This run uses the ASAP7 PDK with modified .lib files. The gates' delay, capacitance and power values were changed, so the results differ from those of the original ASAP7. The other PDK files (.lef, .gds, wire RC) are unchanged.

==> config.mk <==
export PLATFORM = asap7
export DESIGN_NAME = acc_stack_unit
export DESIGN_NICKNAME = d
export VERILOG_FILES = /design/src/rtl/acc_pkg.sv /design/src/rtl/acc_stack.sv /design/src/rtl/acc_stack_unit.sv
export SDC_FILE = /design/constraint.sdc
export NUM_CORES = 1
export LEC_CHECK = 0
export ABC_AREA = 1
export BUFFER_PORTS_ARGS = -buffer_cell BUFx2_ASAP7_75t_R
export CAP_MARGIN = 30
export CORE_ASPECT_RATIO = 0.7
export CORE_MARGIN = 1.5
export CORE_UTILIZATION = 60
export CORNER = WC
export CTS_CLUSTER_SIZE = 28
export DETAILED_ROUTE_END_ITERATION = 8
export PLACE_DENSITY = 0.83
export SYNTH_ARGS = -nofsm -noshare
export SYNTH_HDL_FRONTEND = slang
export SYNTH_HIERARCHICAL = 1
export SYNTH_MINIMUM_KEEP_SIZE = 0
export SYNTH_SLANG_ARGS = --single-unit
export WC_NLDM_LIB_FILES = /design/modified/asap7sc7p5t_AO_RVT_SS_nldm_211120.lib /design/modified/asap7sc7p5t_INVBUF_RVT_SS_nldm_220122.lib /design/modified/asap7sc7p5t_OA_RVT_SS_nldm_211120.lib /design/modified/asap7sc7p5t_SIMPLE_RVT_SS_nldm_211120.lib /design/modified/asap7sc7p5t_SEQ_RVT_SS_nldm_220123.lib
==> constraint.sdc <==
# times in ps, capacitances in fF
create_clock -name CLK -period 1120 [get_ports CLK]
set_clock_uncertainty 10 [all_clocks]
set_input_delay 112 -clock CLK [delete_from_list [all_inputs] [get_ports CLK]]
set_output_delay 112 -clock CLK [all_outputs]
set_load 5 [all_outputs]
==> src/rtl/acc_pkg.sv <==
// rtl/acc_pkg.sv - opcode enum and constants for acc_stack_unit
package acc_pkg;
    localparam int OP_W = 3;

    typedef enum logic [OP_W-1:0] {
        NOP  = 3'd0,
        LOAD = 3'd1,
        ADD  = 3'd2,
        SUB  = 3'd3,
        SHL  = 3'd4,
        SHR  = 3'd5,
        PUSH = 3'd6,
        POP  = 3'd7
    } acc_op_t;
endpackage

==> src/rtl/acc_stack.sv <==
// rtl/acc_stack.sv - LIFO save/restore storage with depth counter, falling-edge clocked
module acc_stack #(
    parameter int WIDTH = 8,
    parameter int DEPTH = 4,
    parameter int DW    = $clog2(DEPTH+1)
) (
    input  logic             clk,
    input  logic             rst_n,
    input  logic             push,
    input  logic             pop,
    input  logic [WIDTH-1:0] wdata,
    output logic [WIDTH-1:0] top_data,
    output logic [DW-1:0]    depth,
    output logic             full,
    output logic             empty,
    output logic             err
);
    localparam int AW = (DEPTH > 1) ? $clog2(DEPTH) : 1;

    logic [WIDTH-1:0] mem [DEPTH];
    logic [AW-1:0]    top_idx;
    logic [AW-1:0]    wr_idx;

    assign full     = (depth == DW'(DEPTH));
    assign empty    = (depth == '0);
    assign top_idx  = AW'(depth - DW'(1));
    assign wr_idx   = AW'(depth);
    assign top_data = mem[top_idx];

    always_ff @(negedge clk) begin
        if (!rst_n) begin
            depth <= '0;
            err   <= 1'b0;
        end else begin
            err <= (push && full) || (pop && empty);
            if (push && !full)
                depth <= depth + DW'(1);
            else if (pop && !empty)
                depth <= depth - DW'(1);
        end
    end

    // Storage is not reset; a push coinciding with reset must not write.
    always_ff @(negedge clk) begin
        if (rst_n && push && !full)
            mem[wr_idx] <= wdata;
    end
endmodule

==> src/rtl/acc_stack_unit.sv <==
// rtl/acc_stack_unit.sv - accumulator with source mux, flags and save stack; ACC_SAT_EN enables saturating ADD/SUB
module acc_stack_unit
    import acc_pkg::*;
#(
    parameter int WIDTH = 8,
    parameter int NSRC  = 4,
    parameter int DEPTH = 4,
    parameter int SW    = (NSRC > 1) ? $clog2(NSRC) : 1,
    parameter int DW    = $clog2(DEPTH+1)
) (
    input  logic                  CLK,
    input  logic                  RST_N,
    input  logic [NSRC*WIDTH-1:0] src_in,
    input  logic [SW-1:0]         src_sel,
    input  logic [OP_W-1:0]       op,
    output logic [WIDTH-1:0]      acc_out,
    output logic                  carry_out,
    output logic                  zero_out,
    output logic [DW-1:0]         depth_out,
    output logic                  err_out
);
    acc_op_t          op_e;
    logic [WIDTH-1:0] src;
    logic [WIDTH:0]   sum;
    logic [WIDTH:0]   diff;
    logic [WIDTH-1:0] next_acc;
    logic             next_carry;
    logic [WIDTH-1:0] stack_top;
    logic             stack_full;
    logic             stack_empty;

    assign op_e = acc_op_t'(op);

    // Unmatched selects (>= NSRC) fall back to source 0.
    always_comb begin
        src = src_in[0 +: WIDTH];
        for (int k = 1; k < NSRC; k++) begin
            if (src_sel == SW'(k))
                src = src_in[k*WIDTH +: WIDTH];
        end
    end

    assign sum  = {1'b0, acc_out} + {1'b0, src};
    assign diff = {1'b0, acc_out} - {1'b0, src};

    always_comb begin
        next_acc   = acc_out;
        next_carry = carry_out;
        case (op_e)
            NOP:  ;
            LOAD: begin
                next_acc   = src;
                next_carry = 1'b0;
            end
            ADD: begin
                next_carry = sum[WIDTH];
`ifdef ACC_SAT_EN
                next_acc   = sum[WIDTH] ? '1 : sum[WIDTH-1:0];
`else
                next_acc   = sum[WIDTH-1:0];
`endif
            end
            SUB: begin
                next_carry = diff[WIDTH];
`ifdef ACC_SAT_EN
                next_acc   = diff[WIDTH] ? '0 : diff[WIDTH-1:0];
`else
                next_acc   = diff[WIDTH-1:0];
`endif
            end
            SHL: begin
                next_carry = acc_out[WIDTH-1];
                next_acc   = {acc_out[WIDTH-2:0], 1'b0};
            end
            SHR: begin
                next_carry = acc_out[0];
                next_acc   = {1'b0, acc_out[WIDTH-1:1]};
            end
            PUSH: ;
            POP: begin
                if (!stack_empty)
                    next_acc = stack_top;
            end
        endcase
    end

    always_ff @(negedge CLK) begin
        if (!RST_N) begin
            acc_out   <= '0;
            carry_out <= 1'b0;
            zero_out  <= 1'b1;
        end else begin
            acc_out   <= next_acc;
            carry_out <= next_carry;
            zero_out  <= (next_acc == '0);
        end
    end

    acc_stack #(
        .WIDTH (WIDTH),
        .DEPTH (DEPTH),
        .DW    (DW)
    ) u_stack (
        .clk      (CLK),
        .rst_n    (RST_N),
        .push     (op_e == PUSH),
        .pop      (op_e == POP),
        .wdata    (acc_out),
        .top_data (stack_top),
        .depth    (depth_out),
        .full     (stack_full),
        .empty    (stack_empty),
        .err      (err_out)
    );

    // The full flag and the exported occupancy must always agree.
    full_matches_depth: assert property (@(negedge CLK) stack_full == (depth_out == DW'(DEPTH)));
endmodule
==> asap7_excerpts/config.mk <==
# Excerpt of asap7/config.mk
# The design's config.mk overrides what is set with ?=.
export DONT_USE_CELLS          = *x1p*_ASAP7* *xp*_ASAP7*
export DONT_USE_CELLS          += SDF* ICG*
export IO_PLACER_H             ?= M4
export IO_PLACER_V             ?= M5
export MIN_ROUTING_LAYER       ?= M2
export MIN_CLK_ROUTING_LAYER   ?= M4
export MAX_ROUTING_LAYER       ?= M7
==> asap7_excerpts/tech.lef <==
# Excerpt of asap7/lef/asap7_tech_1x_201209.lef
LAYER M2
  TYPE ROUTING ;
  DIRECTION HORIZONTAL ;
  WIDTH 0.018 ;
  PITCH 0.045 0.036 ;
END M2
LAYER M3
  TYPE ROUTING ;
  DIRECTION VERTICAL ;
  PITCH 0.036 ;
  WIDTH 0.018 ;
END M3
LAYER M4
  TYPE ROUTING ;
  DIRECTION HORIZONTAL ;
  PITCH 0.048 ;
  WIDTH 0.024 ;
END M4
LAYER M5
  TYPE ROUTING ;
  DIRECTION VERTICAL ;
  PITCH 0.048 ;
  WIDTH 0.024 ;
END M5
LAYER M6
  TYPE ROUTING ;
  DIRECTION HORIZONTAL ;
  PITCH 0.064 ;
  WIDTH 0.032 ;
END M6
LAYER M7
  TYPE ROUTING ;
  DIRECTION VERTICAL ;
  PITCH 0.064 ;
  WIDTH 0.032 ;
  TYPE ROUTING ;
  DIRECTION VERTICAL ;
END M7
# Excerpt of asap7/lef/asap7sc7p5t_28_R_1x_220121a.lef
SITE asap7sc7p5t
  CLASS CORE ;
  SIZE 0.054 BY 0.270 ;
END asap7sc7p5t
==> asap7_excerpts/setRC.tcl <==
# Excerpt of asap7/setRC.tcl
# kohm/um and fF/um, for estimates until the routed wires are extracted.
set_layer_rc -layer M2 -resistance 4.62311E-02 -capacitance 1.84542E-01
set_layer_rc -layer M3 -resistance 3.63251E-02 -capacitance 1.53955E-01
set_layer_rc -layer M4 -resistance 2.03083E-02 -capacitance 1.89434E-01
set_layer_rc -layer M5 -resistance 1.93005E-02 -capacitance 1.71593E-01
set_layer_rc -layer M6 -resistance 1.18619E-02 -capacitance 1.76146E-01
set_layer_rc -layer M7 -resistance 1.25311E-02 -capacitance 1.47030E-01
set_wire_rc -signal -resistance 3.23151E-02 -capacitance 1.73323E-01
set_wire_rc -clock -resistance 5.13971E-02 -capacitance 1.44549E-01
==> asap7_excerpts/modified/cells.lib <==
/* Modified .lib (not the original ASAP7 values) */
/* An excerpt, not the whole library; the values are the modified ones that the flow read. It holds,
   for a selection of cell families, the type with the most instances after synthesis of run 1. The
   tables are samples, cut to their first index points. All files have the units and conditions of
   the first. Other cells, attributes and tables are omitted. */
/* /design/modified/asap7sc7p5t_AO_RVT_SS_nldm_211120.lib (modified) */
library (asap7sc7p5t_AO_RVT_SS_nldm_211120) {
  delay_model : table_lookup;
  capacitive_load_unit (1,ff);
  leakage_power_unit : "1pW";
  time_unit : "1ps";
  voltage_unit : "1V";
  input_threshold_pct_fall : 50;
  input_threshold_pct_rise : 50;
  nom_voltage : 0.63;
  output_threshold_pct_fall : 50;
  output_threshold_pct_rise : 50;
  slew_lower_threshold_pct_fall : 10;
  slew_lower_threshold_pct_rise : 10;
  slew_upper_threshold_pct_fall : 90;
  slew_upper_threshold_pct_rise : 90;
  lu_table_template (delay_template_7x7_x1) {
    variable_1 : input_net_transition;
    variable_2 : total_output_net_capacitance;
  }
  cell (AO21x1_ASAP7_75t_R) {
    area : 0.08748;
    leakage_power () {
      value : 1244.54;
    }
    pin (Y) {
      direction : output;
      function : "(A1 * A2) + (B)";
      timing () {
        related_pin : "A1";
        timing_sense : positive_unate;
        timing_type : combinational;
        cell_rise (delay_template_7x7_x1) {
          index_1 ("5, 10");
          index_2 ("0.72, 1.44, 2.88");
          values ( \
            "26.4928, 32.1303, 42.5168", \
            "27.8486, 33.4894, 43.8744" \
          );
        }
      }
    }
    pin (A1) {
      direction : input;
      capacitance : 0.668858;
      rise_capacitance : 0.668858;
      fall_capacitance : 0.659178;
    }
    pin (A2) {
      direction : input;
      capacitance : 0.686728;
      rise_capacitance : 0.686418;
      fall_capacitance : 0.686728;
    }
    pin (B) {
      direction : input;
      capacitance : 0.687883;
      rise_capacitance : 0.682943;
      fall_capacitance : 0.687883;
    }
  }
}
/* /design/modified/asap7sc7p5t_INVBUF_RVT_SS_nldm_220122.lib (modified) */
library (asap7sc7p5t_INVBUF_RVT_SS_nldm_211120) {
  lu_table_template (delay_template_7x7_x1) {
    variable_1 : input_net_transition;
    variable_2 : total_output_net_capacitance;
  }
  cell (BUFx12f_ASAP7_75t_R) {
    area : 0.26244;
    leakage_power () {
      value : 10862.8;
    }
    pin (Y) {
      direction : output;
      function : "A";
      timing () {
        related_pin : "A";
        timing_sense : positive_unate;
        timing_type : combinational;
        cell_rise (delay_template_7x7_x1) {
          index_1 ("5, 10, 20");
          index_2 ("5.76, 11.52, 23.04");
          values ( \
            "24.6834, 29.3297, 37.5196", \
            "26.9287, 31.5763, 39.7614", \
            "31.2209, 35.8384, 44.0515" \
          );
        }
      }
    }
    pin (A) {
      direction : input;
      capacitance : 2.37161;
      rise_capacitance : 2.37161;
      fall_capacitance : 2.37055;
    }
  }
  cell (INVx1_ASAP7_75t_R) {
    area : 0.04374;
    leakage_power () {
      value : 671.8;
    }
    pin (Y) {
      direction : output;
      function : "!A";
      timing () {
        related_pin : "A";
        timing_sense : negative_unate;
        timing_type : combinational;
        cell_rise (delay_template_7x7_x1) {
          index_1 ("5, 10, 20");
          index_2 ("0.72, 1.44, 2.88");
          values ( \
            "10.0354, 14.7695, 24.1175", \
            "11.8226, 16.5894, 25.948", \
            "15.3621, 20.2291, 29.6088" \
          );
        }
      }
    }
    pin (A) {
      direction : input;
      capacitance : 0.711882;
      rise_capacitance : 0.711882;
      fall_capacitance : 0.711078;
    }
  }
}
/* /design/modified/asap7sc7p5t_OA_RVT_SS_nldm_211120.lib (modified) */
library (asap7sc7p5t_OA_RVT_SS_nldm_211120) {
  lu_table_template (delay_template_7x7_x1) {
    variable_1 : input_net_transition;
    variable_2 : total_output_net_capacitance;
  }
  power_lut_template (power_template_7x7_x1) {
    variable_1 : input_transition_time;
    variable_2 : total_output_net_capacitance;
  }
  cell (OAI21x1_ASAP7_75t_R) {
    area : 0.11664;
    leakage_power () {
      value : 2615.62;
    }
    pin (Y) {
      direction : output;
      function : "(!A1 * !A2) + (!B)";
      timing () {
        related_pin : "A1";
        timing_sense : negative_unate;
        timing_type : combinational;
        cell_rise (delay_template_7x7_x1) {
          index_1 ("5, 10, 20");
          index_2 ("0.72, 1.44, 2.88");
          values ( \
            "16.9256, 22.1629, 32.4768", \
            "18.5056, 23.7181, 34.1061", \
            "21.8942, 27.1198, 37.5268" \
          );
        }
      }
      internal_power () {
        related_pin : "B";
        when : "(!A1 * A2)";
        rise_power (power_template_7x7_x1) {
          index_1 ("5, 10");
          index_2 ("0.72, 1.44, 2.88");
          values ( \
            "0.163997, 0.166049, 0.16785", \
            "0.161082, 0.16313, 0.166033" \
          );
        }
      }
    }
    pin (A1) {
      direction : input;
      capacitance : 1.02824;
      rise_capacitance : 1.02824;
      fall_capacitance : 1.01848;
    }
    pin (A2) {
      direction : input;
      capacitance : 0.874367;
      rise_capacitance : 0.874367;
      fall_capacitance : 0.872499;
    }
    pin (B) {
      direction : input;
      capacitance : 1.16756;
      rise_capacitance : 1.16664;
      fall_capacitance : 1.16756;
    }
  }
}
/* /design/modified/asap7sc7p5t_SIMPLE_RVT_SS_nldm_211120.lib (modified) */
library (asap7sc7p5t_SIMPLE_RVT_SS_nldm_211120) {
  lu_table_template (delay_template_7x7_x1) {
    variable_1 : input_net_transition;
    variable_2 : total_output_net_capacitance;
  }
  power_lut_template (power_template_7x7_x1) {
    variable_1 : input_transition_time;
    variable_2 : total_output_net_capacitance;
  }
  cell (AND2x2_ASAP7_75t_R) {
    area : 0.08748;
    leakage_power () {
      value : 3161.84;
    }
    pin (Y) {
      direction : output;
      function : "(A * B)";
      timing () {
        related_pin : "A";
        timing_sense : positive_unate;
        timing_type : combinational;
        cell_rise (delay_template_7x7_x1) {
          index_1 ("5, 10, 20");
          index_2 ("1.44, 2.88, 5.76");
          values ( \
            "54.68, 65.6439, 84.9547", \
            "57.4354, 68.394, 87.7183", \
            "62.4975, 73.4218, 92.7402" \
          );
        }
      }
    }
    pin (A) {
      direction : input;
      capacitance : 0.469871;
      rise_capacitance : 0.469871;
      fall_capacitance : 0.459012;
    }
    pin (B) {
      direction : input;
      capacitance : 0.514907;
      rise_capacitance : 0.514382;
      fall_capacitance : 0.514907;
    }
  }
  cell (FAx1_ASAP7_75t_R) {
    area : 0.20412;
    leakage_power () {
      value : 4569.77;
    }
    pin (CON) {
      direction : output;
      function : "(!A * !B) + (!A * !CI) + (!B * !CI)";
      timing () {
        related_pin : "A";
        timing_sense : negative_unate;
        timing_type : combinational;
        cell_rise (delay_template_7x7_x1) {
          index_1 ("5, 10");
          index_2 ("0.72, 1.44, 2.88");
          values ( \
            "33.0875, 43.6725, 64.6647", \
            "35.0202, 45.6376, 66.6801" \
          );
        }
      }
    }
    pin (SN) {
      direction : output;
      function : "(A * B * !CI) + (A * !B * CI) + (!A * B * CI) + (!A * !B * !CI)";
    }
    pin (A) {
      direction : input;
      capacitance : 2.16903;
      rise_capacitance : 2.16903;
      fall_capacitance : 2.16477;
    }
    pin (B) {
      direction : input;
      capacitance : 2.3733;
      rise_capacitance : 2.37199;
      fall_capacitance : 2.3733;
    }
    pin (CI) {
      direction : input;
      capacitance : 1.80097;
      rise_capacitance : 1.79503;
      fall_capacitance : 1.80097;
    }
  }
  cell (NAND2x1_ASAP7_75t_R) {
    area : 0.08748;
    leakage_power () {
      value : 989.303;
    }
    pin (Y) {
      direction : output;
      function : "(!A) + (!B)";
      timing () {
        related_pin : "A";
        timing_sense : negative_unate;
        timing_type : combinational;
        cell_rise (delay_template_7x7_x1) {
          index_1 ("5, 10, 20");
          index_2 ("0.72, 1.44, 2.88");
          values ( \
            "22.1914, 29.228, 43.0047", \
            "24.629, 31.726, 45.5599", \
            "29.8736, 36.9276, 50.7619" \
          );
        }
      }
    }
    pin (A) {
      direction : input;
      capacitance : 1.14687;
      rise_capacitance : 1.14687;
      fall_capacitance : 1.1066;
    }
    pin (B) {
      direction : input;
      capacitance : 1.14631;
      rise_capacitance : 1.1462;
      fall_capacitance : 1.14631;
    }
  }
  cell (NOR2x1_ASAP7_75t_R) {
    area : 0.08748;
    leakage_power () {
      value : 1474.26;
    }
    pin (Y) {
      direction : output;
      function : "(!A * !B)";
      timing () {
        related_pin : "A";
        timing_sense : negative_unate;
        timing_type : combinational;
        cell_rise (delay_template_7x7_x1) {
          index_1 ("5, 10");
          index_2 ("0.72, 1.44");
          values ( \
            "17.4309, 23.2435", \
            "19.471, 25.3267" \
          );
        }
      }
      internal_power () {
        related_pin : "B";
        rise_power (power_template_7x7_x1) {
          index_1 ("5, 10");
          index_2 ("0.72, 1.44, 2.88");
          values ( \
            "0.132507, 0.134435, 0.135494", \
            "0.128954, 0.131267, 0.133202" \
          );
        }
      }
    }
    pin (A) {
      direction : input;
      capacitance : 0.874391;
      rise_capacitance : 0.849176;
      fall_capacitance : 0.874391;
    }
    pin (B) {
      direction : input;
      capacitance : 0.888758;
      rise_capacitance : 0.888758;
      fall_capacitance : 0.887156;
    }
  }
  cell (OR3x1_ASAP7_75t_R) {
    area : 0.08748;
    leakage_power () {
      value : 1069.55;
    }
    pin (Y) {
      direction : output;
      function : "(A) + (B) + (C)";
      timing () {
        related_pin : "A";
        timing_sense : positive_unate;
        timing_type : combinational;
        cell_rise (delay_template_7x7_x1) {
          index_1 ("5, 10, 20");
          index_2 ("0.72, 1.44, 2.88");
          values ( \
            "21.3684, 26.7817, 37.1549", \
            "23.3056, 28.7456, 39.1676", \
            "27.1688, 32.5799, 42.8835" \
          );
        }
      }
    }
    pin (A) {
      direction : input;
      capacitance : 0.543687;
      rise_capacitance : 0.543687;
      fall_capacitance : 0.542955;
    }
    pin (B) {
      direction : input;
      capacitance : 0.505794;
      rise_capacitance : 0.499266;
      fall_capacitance : 0.505794;
    }
    pin (C) {
      direction : input;
      capacitance : 0.50631;
      rise_capacitance : 0.497465;
      fall_capacitance : 0.50631;
    }
  }
}
/* /design/modified/asap7sc7p5t_SEQ_RVT_SS_nldm_220123.lib (modified) */
library (asap7sc7p5t_SEQ_RVT_SS_nldm_220123) {
  lu_table_template (delay_template_7x7) {
    variable_1 : input_net_transition;
    variable_2 : total_output_net_capacitance;
  }
  power_lut_template (passive_power_template_7x1) {
    variable_1 : input_transition_time;
  }
  cell (DFFLQNx1_ASAP7_75t_R) {
    area : 0.2916;
    leakage_power () {
      value : 3683.44;
    }
    pin (QN) {
      direction : output;
      function : "IQN";
      timing () {
        related_pin : "CLK";
        timing_sense : non_unate;
        timing_type : falling_edge;
        cell_rise (delay_template_7x7) {
          index_1 ("5, 10, 20");
          index_2 ("0.72, 1.44");
          values ( \
            "76.746, 85.3821", \
            "78.6093, 87.2445", \
            "82.3495, 91.0118" \
          );
        }
      }
    }
    pin (CLK) {
      direction : input;
      capacitance : 0.396104;
      rise_capacitance : 0.396104;
      fall_capacitance : 0.393681;
      internal_power () {
        when : "(!D * !QN)";
        rise_power (passive_power_template_7x1) {
          index_1 ("5, 10, 20");
          values ( \
            "0.234463, 0.233271, 0.231245" \
          );
        }
      }
    }
    pin (D) {
      direction : input;
      capacitance : 0.456033;
      rise_capacitance : 0.456033;
      fall_capacitance : 0.45067;
    }
    ff (IQN,IQNN) {
      clocked_on : "!CLK";
      next_state : "!D";
    }
  }
}
(results with the modified .lib)
# ---- Use of the excerpt's cells after synthesis of run 1
# cell_type n total_area_um2
set synth_cell_usage {}
lappend synth_cell_usage {INVx1 108 4.724}
lappend synth_cell_usage {NOR2x1 89 7.786}
lappend synth_cell_usage {OAI21x1 73 8.515}
lappend synth_cell_usage {DFFLQNx1 46 13.414}
lappend synth_cell_usage {NAND2x1 34 2.974}
lappend synth_cell_usage {AO21x1 33 2.887}
lappend synth_cell_usage {OR3x1 18 1.575}
lappend synth_cell_usage {AND2x2 9 0.787}
lappend synth_cell_usage {BUFx12f 5 1.312}
lappend synth_cell_usage {FAx1 3 0.612}
lappend synth_cell_usage {{types not in the excerpt (25)} 142 17.846}
lappend synth_cell_usage {{all cells} 560 62.432}

(results with the modified .lib)
==> metrics.txt, run 1 <==
antenna-violating nets left 0; Root Driver BUFx4; Tightest Hold Check Type reg -> reg; Total Power about 0.12 mW; Fillers between 500 and 600; Yosys warning total 33; # diodes 0; Least-Margin Pin Slew between 150 and 200 ps; simple logic cell fraction of the synthesized area between 30% and 40%; Crit. End Element flop; CTS sink count 46; failing checks setup timing; worst vdd ir ~660 µV; RSZ-0062 raised after global routing true; final instance area 77.0 µm²; Compound-Gate Fraction of Synth Area around a third; Rel. slew slack a little over two fifths; Clock Latency Late Sink approximately 110 ps; routability congestion estimate between 0.5 and 0.6; Post-Synthesis Cells between 500 and 600; FFs w/ async S/R, synth 0%; Placed Area between 70 and 80 µm²; Seq/Total Area, Yosys a little over a fifth; Buf+Inv Stages, Crit Path 3; crit-path leading delay family simple AND/OR/NAND/NOR gates; fraction of layout cells with a size suffix above 1 between 30% and 40%; grt total ovfl 0; H-tree levels 2; hold_buf cts 0; count of cell types in the netlist 35; Initial Util between 60% and 70%; cell leakage power 1030 nW; final hold violations 0; Die Width roughly 15 µm; Crit-path slowest cell FAx1; core area between 100 and 150 µm²; largest family of logic cells by synthesized area compound AO/OA/AOI/OAI gates; maximum root-to-sink buffer count 2; pre-CTS setup slack -305 ps; Yosys top cell by area DFFLQNx1; worst hold slack roughly 110 ps; post-DP HPWL around 1.3 mm; 1st-iter DRT viols between 70 and 80; total detailed-routing wirelength 1.49 mm; Max Slew Vio Count 0; DR WL/cell roughly 1.9 µm; adder-cell share of the synthesized area less than 1%; area grow syn2layout 23.4%; Clock transition at path regs ~36 ps; WS Path Type in -> reg; DRC 0; startpoint types input pin; via count between 5000 and 6000; CTS tree built; # rows 31; Max Cap Violations 0; worst setup slack after layout -156 ps; setup tns final -758 ps; largest net degree at the start of global routing 17; outcome finished, violations left; drt via density slightly below 7; Die Ht about 12 µm; nets 773; final core occ around 76%; main flop type after synthesis DFFLQNx1; #FFs+latches synth 46; XOR/XNOR Fraction of Synth Area 0%; synth top area cells DFFLQNx1, OAI21x1, NOR2x1, INVx1, AOI21x1; FF+latch area around 13 µm²; CP dominant cell by count OAI21x1; io pins 53; Buffers on Ports 52; Synth top cells by count INVx1, NOR2x1, OAI21x1; cells along the critical path BUFx12f > INVx8 > NOR2x2 > NOR3x1 > OAI21x1 > AND2x4 > FAx1 > INVx1 > FAx1 > OAI21x1 > NOR2x1 > NAND2x1 > AOI21x1 > OAI21x1 > OR2x2 > NOR3x1 > AO31x2; CP required approximately 650 ps; PwrDens between 1500 and 2000 nW/µm²; Die Area 175 µm²; Critical Path Max Stage Delay 92 ps; vias in the first global route approximately 5200; Final setup viols 9; placed cell count 778; area of the multi-input gates around 41 µm²; Synth top area share 21.5%; Post-Syn Area 62.4 µm²; Num CTS Buffers 5; Worst Path Max Fanout 5; final std cells w/o fill just under 800; syn nets roughly 600; first-pass GRT wire length about 2.4 mm; CP Data Arrival Time about 800 ps; Initial DRT Pass Iterations 4; synthesized area per cell between 0.1 and 0.15 µm²; global-route usage over all layers 10.5%; count leader, synth INVx1
[power breakdown]
part	total, mW	switching (mW)	internal, mW
logic	0.0660	0.0409	0.0243
clock network	0.0184	0.0109	0.00751
registers	0.0385	0.00552	0.0328
total	0.123	0.0573	0.0645
[cells by family (layout without fill, tap and decap cells)]
logic type | Yosys count | count (layout)
simple gates | 187 | 187
fa+ha+maj | 3 | 3
flops | 46 | 46
buf+inv | 135 | 306
compound gates | 189 | 189
[flip-flops by register name, indices dropped and copies added, names as in the netlist]
register	flops
acc_out	8
carry_out	1
u_stack/depth	3
u_stack/err	1
u_stack/mem	32
zero_out	1
[area by class of cell]
class / count / area share [%]
clock buffers: 7 / 0.852
inverters: 120 / 7.36
multi-input cells: 379 / 53.4
flip-flops and latches: 46 / 17.4
well taps: 62 / 2.35
repair buffers: 179 / 18.6
[worst paths after layout]
kind / start / to / slack, ps / cells after the start
min reg2reg: u_stack/mem[1][5] / u_stack/mem[1][5] / 110 / 2
max reg2reg: u_stack/depth[0] / zero_out / 206 / 15
max: src_sel[0] / zero_out / -156 / 17
min: u_stack/mem[1][5] / u_stack/mem[1][5] / 110 / 2
[worst reg2reg max path, stage by stage (launching register included)]
cell	delay, ps
DFFLQNx1	133
BUFx2	108
NAND2x2	102
NOR2x2	65
INVx1	104
NOR2x1	60
NOR2x1	35
OAI22x1	30
AOI21x1	28
OA21x2	42
OAI21x1	24
NOR2x1	35
OAI21x1	26
OR2x2	47
NOR3x1	34
AO31x2	38
[layout by cell type, fill, tap and decap left out]
| master | netlist | final |
|---|---|---|
| INVx1 | 108 | 106 |
| INVx5 | 1 | 1 |
| AO22x1 | 6 | 6 |
| AO221x1 | 10 | 10 |
| NOR3x2 | 1 | 1 |
| NOR3x1 | 15 | 15 |
| INVx2 | 6 | 8 |
| DFFLQNx1 | 46 | 46 |
| INVx4 | 2 | 2 |
| OAI22x1 | 5 | 5 |
| AOI221x1 | 1 | 1 |
| OA21x2 | 25 | 25 |
| AO31x2 | 1 | 1 |
| BUFx12f | 5 | 1 |
| AOI22x1 | 1 | 1 |
| NOR2x1 | 89 | 89 |
| BUFx6f | 4 | 12 |
| NOR2x2 | 12 | 12 |
| BUFx4 | 0 | 5 |
| FAx1 | 3 | 3 |
| AO21x1 | 33 | 33 |
| AOI211x1 | 2 | 2 |
| BUFx2 | 3 | 152 |
| INVx3 | 2 | 2 |
| INVx8 | 1 | 1 |
| OR2x2 | 2 | 2 |
| AND2x4 | 2 | 4 |
| AOI21x1 | 29 | 29 |
| NAND2x1 | 34 | 33 |
| AO32x1 | 3 | 3 |
| OAI21x1 | 73 | 73 |
| OR3x1 | 18 | 18 |
| AND2x2 | 9 | 7 |
| BUFx3 | 2 | 16 |
| NAND2x2 | 5 | 6 |
[per-layer routing]
metal | GRT usage [%] | wire, µm | vias up
M1 | - | - | 2144
M2 | 23.9 | 540 | 2831
M3 | 21.1 | 706 | 399
M4 | 3.73 | 193 | 58
M5 | 2.07 | 50 | 0
M6 | 0 | 0 | 0
M7 | 0 | 0 | -
[timing repair]
action / 4_1_cts / 5_1_grt
endpoints found under the setup margin: 9 / 9
setup buffers: 6 / 2
hold endpoints to repair: 0 / 0
pin swaps: 26 / 14
gates resized for setup: 18 / 1
Power figures use the tool's default switching activity.
==> inputs of run 2 (changes only) <==
--- a/config.mk
+++ b/config.mk
@@ -5,7 +5,6 @@
 export SDC_FILE = /design/constraint.sdc
 export NUM_CORES = 1
 export LEC_CHECK = 0
-export ABC_AREA = 1
 export BUFFER_PORTS_ARGS = -buffer_cell BUFx2_ASAP7_75t_R
 export CAP_MARGIN = 30
 export CORE_ASPECT_RATIO = 0.7
(results with the modified .lib)
==> metrics.txt, run 2 <==
DRC 0; routability congestion estimate slightly below 0.6; Critical Path Max Stage Delay 102 ps; maximum root-to-sink buffer count 2; H-tree levels 2; CTS sink count 46; Total Power between 0.1 and 0.15 mW; max reg flops 32; FF+latch area 13.5 µm²; # rows 30; via count around 5200; largest net degree at the start of global routing 57; syn nets 555; cells along the critical path BUFx12f > OA21x2 > AND2x4 > AOI21x1 > AND2x4 > FAx1 > AND2x2 > OA31x2 > MAJx2 > MAJx2 > MAJx2 > XOR2x2 > AOI221x1 > AO31x2; M3 Wirelength 628 µm; global-route usage over all layers 10.2%; nets between 600 and 700; total detailed-routing wirelength ~1.4 mm; critical path startpoint src_sel[1]; vias in the first global route ~4600; CP Data Arrival Time between 800 and 900 ps; startpoint types input pin; area of the multi-input gates roughly 39 µm²; area grow syn2layout 19.6%; post-DP HPWL ~1.1 mm; Die Area ~170 µm²; Crit-path slowest cell AND2x2; CP dominant cell by count MAJx2; Initial DRT Pass Iterations 6; RSZ-0062 raised after global routing true; Buf+Inv Stages, Crit Path 1; antenna-violating nets left 0; Initial Util between 60% and 70%; Net Switching roughly 0.047 mW; Least-Margin Pin Slew around 200 ps; Top reg by flops u_stack/mem; hold_buf cts 0; drt via density approximately 7.5; PwrDens approximately 1600 nW/µm²; sequential share of power between 30% and 40%; worst r2r src u_stack/depth[0]; Critical Path End zero_out; outcome finished, violations left; Max Cap Violations 0; Final setup viols 9; Tightest Hold Check Type reg -> reg; worst vdd ir between 500 and 600 µV; Yosys warning total 33; final hold violations 0; worst setup slack after layout -242 ps; switching portion of total power approximately 43%; core area 95.4 µm²; WS Path Type in -> reg; Clock Latency Late Sink approximately 110 ps; Reg2Reg Setup Slack about 220 ps; Root Driver BUFx4; worst hold slack roughly 110 ps; commonest non-fill, non-tap cell in the layout BUFx2; 1st-iter DRT viols approximately 150; M4 wire length between 200 and 250 µm; crit-path leading delay family simple AND/OR/NAND/NOR gates; Num CTS Buffers 5; Comb power frac approximately half; CTS tree built; largest registers ranked by flip-flop count u_stack/mem: 32 flops, acc_out: 8 flops, u_stack/depth: 3 flops; CP required approximately 650 ps; FF-to-FF path depth 12; most frequent cells in the layout BUFx2, INVx1, AO21x1; grt total ovfl 0; Buffers on Ports 52; failing checks setup timing; WP depth 14; Internal between 0.06 and 0.07 mW; Die Ht around 11 µm; cell leakage power 943 nW; Rel. slew slack roughly 37%; first-pass GRT wire length 2.21 mm; Post-Synthesis Cells between 500 and 600; # diodes 0; Die Width between 10 and 15 µm; Fillers 480; clock share of power about 18%; Worst R2R End zero_out; wl on M2 slightly above 500 µm; pre-CTS setup slack -384 ps; io pins 53; Post-Syn Area a little under 60 µm²; Worst Path Max Fanout 4; Clock transition at path regs approximately 39 ps; synthesized area per cell ~0.11 µm²; Crit. End Element flop; Max Slew Vio Count 0; fraction of layout cells with a size suffix above 1 a little under half; DR WL/cell about 2 µm
-- run 2: layout make-up --
class | count | area share [%]
inverter | 68 | 4.36
timing repair buffer | 153 | 17.3
sequential | 46 | 19.3
clock inverter | 2 | 0.188
multi-input combinational | 358 | 55.5
tap | 60 | 2.51
clock buffer | 6 | 0.835
-- run 2: metrics by stage --
step	util, %	area, µm²	setup TNS, ps	cells
floorplan	-	59.2	-2794	513
global placement	71.4	68.1	-6893	682
detailed placement	71.4	68.1	-7081	682
CTS	72.9	69.5	-1450	691
global route	73.2	69.8	-1679	693
finish	73.2	69.8	-1504	693
-- run 2: worst min-delay path, delay by kind of cell, from the launching register on --
kind,cells,cell delay (ps)
buffers and inverters,1,20
DFF,1,98
AOI/OAI and AO/OA,1,30
-- run 2: power groups by stage --
stage                     combinational [mW]  sequential [mW]  clock, mW
after floorplan                       0.0418           0.0352          0
after global placement                0.0535           0.0358          0
after detailed placement              0.0544           0.0358          0
after CTS                             0.0552           0.0348     0.0197
after global routing                  0.0584           0.0351     0.0207
final                                 0.0560           0.0348     0.0198
-- run 2: repair_timing --
| action | in CTS | in global routing |
|---|---|---|
| gates resized for setup | 18 | 3 |
| endpoints found under the setup margin | 33 | 16 |
| setup buffers | 1 | 2 |
| pin swaps | 9 | 11 |
-- run 2: worst min-delay path by stage --
stage | from | endpoint | slack [ps] | cells after the start
global placement | u_stack/mem[2][5] | u_stack/mem[2][5] | 109 | 2
detailed placement | u_stack/mem[2][0] | u_stack/mem[2][0] | 110 | 2
CTS | u_stack/mem[2][7] | u_stack/mem[2][7] | 109 | 2
finish | u_stack/mem[2][1] | u_stack/mem[2][1] | 109 | 2
global route | u_stack/mem[2][0] | u_stack/mem[2][0] | 114 | 2
floorplan | u_stack/mem[2][6] | u_stack/mem[2][6] | 107 | 2
-- run 2: routing by layer --
metal | up-vias | part of all wire, % | GRT usage (%)
M7 | - | 0 | 0
M6 | 0 | 0 | 0
M5 | 0 | 2.4 | 1.90
M4 | 33 | 16 | 4.03
M3 | 398 | 45 | 18.8
M2 | 2748 | 37 | 24.9
M1 | 2023 | - | -
==> inputs of run 3 (changes only) <==
--- a/config.mk
+++ b/config.mk
@@ -9,11 +9,12 @@
 export CAP_MARGIN = 30
 export CORE_ASPECT_RATIO = 0.7
 export CORE_MARGIN = 1.5
-export CORE_UTILIZATION = 60
+export CORE_UTILIZATION = 61
 export CORNER = WC
+export CTS_BUF_LIST = BUFx8_ASAP7_75t_R
 export CTS_CLUSTER_SIZE = 28
 export DETAILED_ROUTE_END_ITERATION = 8
-export PLACE_DENSITY = 0.83
+export PLACE_DENSITY = 0.84
 export SYNTH_ARGS = -nofsm -noshare
 export SYNTH_HDL_FRONTEND = slang
 export SYNTH_HIERARCHICAL = 1
(results with the modified .lib)
==> metrics.txt, run 3 (synthesis results as in run 2) <==
Crit. End Element flop; Die Ht between 10 and 15 µm; Die Width 14.7 µm; io pins 53; Root Driver BUFx8; grt total ovfl 0; largest net degree at the start of global routing between 40 and 50; WS Path Type in -> reg; Fillers 440; Clock transition at path regs around 26 ps; Comb power frac a little under half; drt via density ~7.5; M4 Track Usage GR about 4.6%; CTS tree built; 1st-iter DRT viols about 160; Worst R2R End zero_out; worst setup slack after layout -261 ps; DR WL/cell ~2.0 µm; final std cells w/o fill 685; vias in the first global route 4724; area grow syn2layout 19.1%; hold_buf cts 0; worst vdd ir between 500 and 600 µV; core area slightly above 90 µm²; Hold EP u_stack/mem[2][2]; post-DP HPWL roughly 1.1 mm; largest registers ranked by flip-flop count u_stack/mem: 32 flops, acc_out: 8 flops, u_stack/depth: 3 flops; Least-Margin Pin Slew roughly 230 ps; Final setup viols 9; Total Power 0.117 mW; M3 Wirelength 637 µm; Tightest Hold Check Type reg -> reg; Die Area 164 µm²; Top reg by flops u_stack/mem; wl on M2 505 µm; Initial Util between 60% and 70%; placed cell count ~670; RSZ-0062 raised after global routing true; Buffers on Ports 52; clock share of power between 20% and 30%; Num CTS Buffers 5; sequential share of power between 30% and 40%; antenna-violating nets left 0; area of the multi-input gates between 30 and 40 µm²; Rel. slew slack between 20% and 30%; Crit-path slowest cell AND2x2; total detailed-routing wirelength roughly 1.4 mm; most frequent cells in the layout BUFx2, INVx1, AO21x1; PwrDens roughly 1700 nW/µm²; Worst Path Max Fanout 5; switching portion of total power 40.4%; GR Util M2 roughly a quarter; FF+latch area 13.5 µm²; GR peak layer M2; CP dominant cell by count MAJx2; Critical Path Max Stage Delay 100 ps; Max Slew Vio Count 0; GRT M3 Usage between 20% and 30%; Clock Latency Late Sink 98 ps; maximum root-to-sink buffer count 2; max reg flops 32; global-route usage over all layers about a tenth; Net Switching between 0.04 and 0.05 mW; failing checks setup timing; # diodes 0; Max Cap Violations 0; commonest non-fill, non-tap cell in the layout BUFx2; Internal 0.0689 mW; cell leakage power ~940 nW; Initial DRT Pass Iterations 4; # rows 29; routability congestion estimate around 0.60; Reg2Reg Setup Slack approximately 170 ps; DRC 0; CP Data Arrival Time roughly 890 ps; worst hold stages 2; via count about 5000; setup tns final -1553 ps; outcome finished, violations left; fraction of layout cells with a size suffix above 1 between 40% and 50%; CTS sink count 46; first-pass GRT wire length roughly 2.2 mm; FF-to-FF path depth 12; final hold violations 0; CP required ~630 ps; hold_sp u_stack/mem[2][2]; startpoint types input pin; worst r2r src u_stack/depth[1]; nets around 670; M4 wire length approximately 220 µm; cells along the critical path BUFx12f > NAND2x2 > OA21x2 > AND2x4 > AOI21x1 > AND2x4 > FAx1 > AND2x2 > OA31x2 > MAJx2 > MAJx2 > MAJx2 > XOR2x2 > AOI221x1 > AO31x2; H-tree levels 2
[run 3: area by class of cell]
cell class                      instances  area share [%]
Multi-Input combinational cell        358            55.6
Sequential cell                        46            19.4
Timing Repair Buffer                  147            16.6
Inverter                               68            4.36
Tap cell                               58            2.43
Clock buffer                            6            1.51
Clock inverter                          2           0.189
[run 3: through the flow]
stage,utilization [%],worst slack [ps],area [µm²],hold WS [ps]
2_1_floorplan,-,-419,59.2,107
3_3_place_gp,73.9,-378,67.5,109
3_5_place_dp,73.9,-392,67.5,109
4_1_cts,76.0,-264,69.4,109
5_1_grt,76.1,-288,69.5,110
6_report,76.1,-261,69.5,109
[run 3: routing by layer]
| metal | vias up | part of all wire, % |
|---|---|---|
| M7 | - | 0 |
| M6 | 0 | 0 |
| M5 | 2 | 2.3 |
| M4 | 42 | 16 |
| M3 | 398 | 46 |
| M2 | 2692 | 36 |
| M1 | 2012 | - |
[run 3: worst max path at each step]
stage,start,end,slack (ps),depth (start not counted)
after global routing,src_sel[1],zero_out,-288,15
after floorplan,src_sel[1],zero_out,-419,16
after global placement,src_sel[1],zero_out,-378,15
after detailed placement,src_sel[1],zero_out,-392,15
final,src_sel[1],zero_out,-261,15
after CTS,src_sel[1],zero_out,-264,15
[run 3: timing repair]
item,CTS,global route
setup buffers,1,2
resized for setup,20,1
pin swaps,9,9
setup endpoints to repair,42,11
[run 3: power groups by stage]
stage / sequential (mW) / clock, mW / combinational [mW]
final: 0.0354 / 0.0268 / 0.0550
after global placement: 0.0361 / 0 / 0.0525
after floorplan: 0.0352 / 0 / 0.0418
after CTS: 0.0353 / 0.0268 / 0.0544
after global routing: 0.0356 / 0.0282 / 0.0574
after detailed placement: 0.0362 / 0 / 0.0534
[run 3: critical path, delay by kind of cell]
| family | cells | cell delay (ps) |
|---|---|---|
| AND/OR/NAND/NOR | 4 | 250 |
| adder cells (fa/ha/maj) | 4 | 209 |
| buffers and inverters | 1 | 22 |
| AO/OA/AOI/OAI | 5 | 199 |
| XOR/XNOR | 1 | 97 |
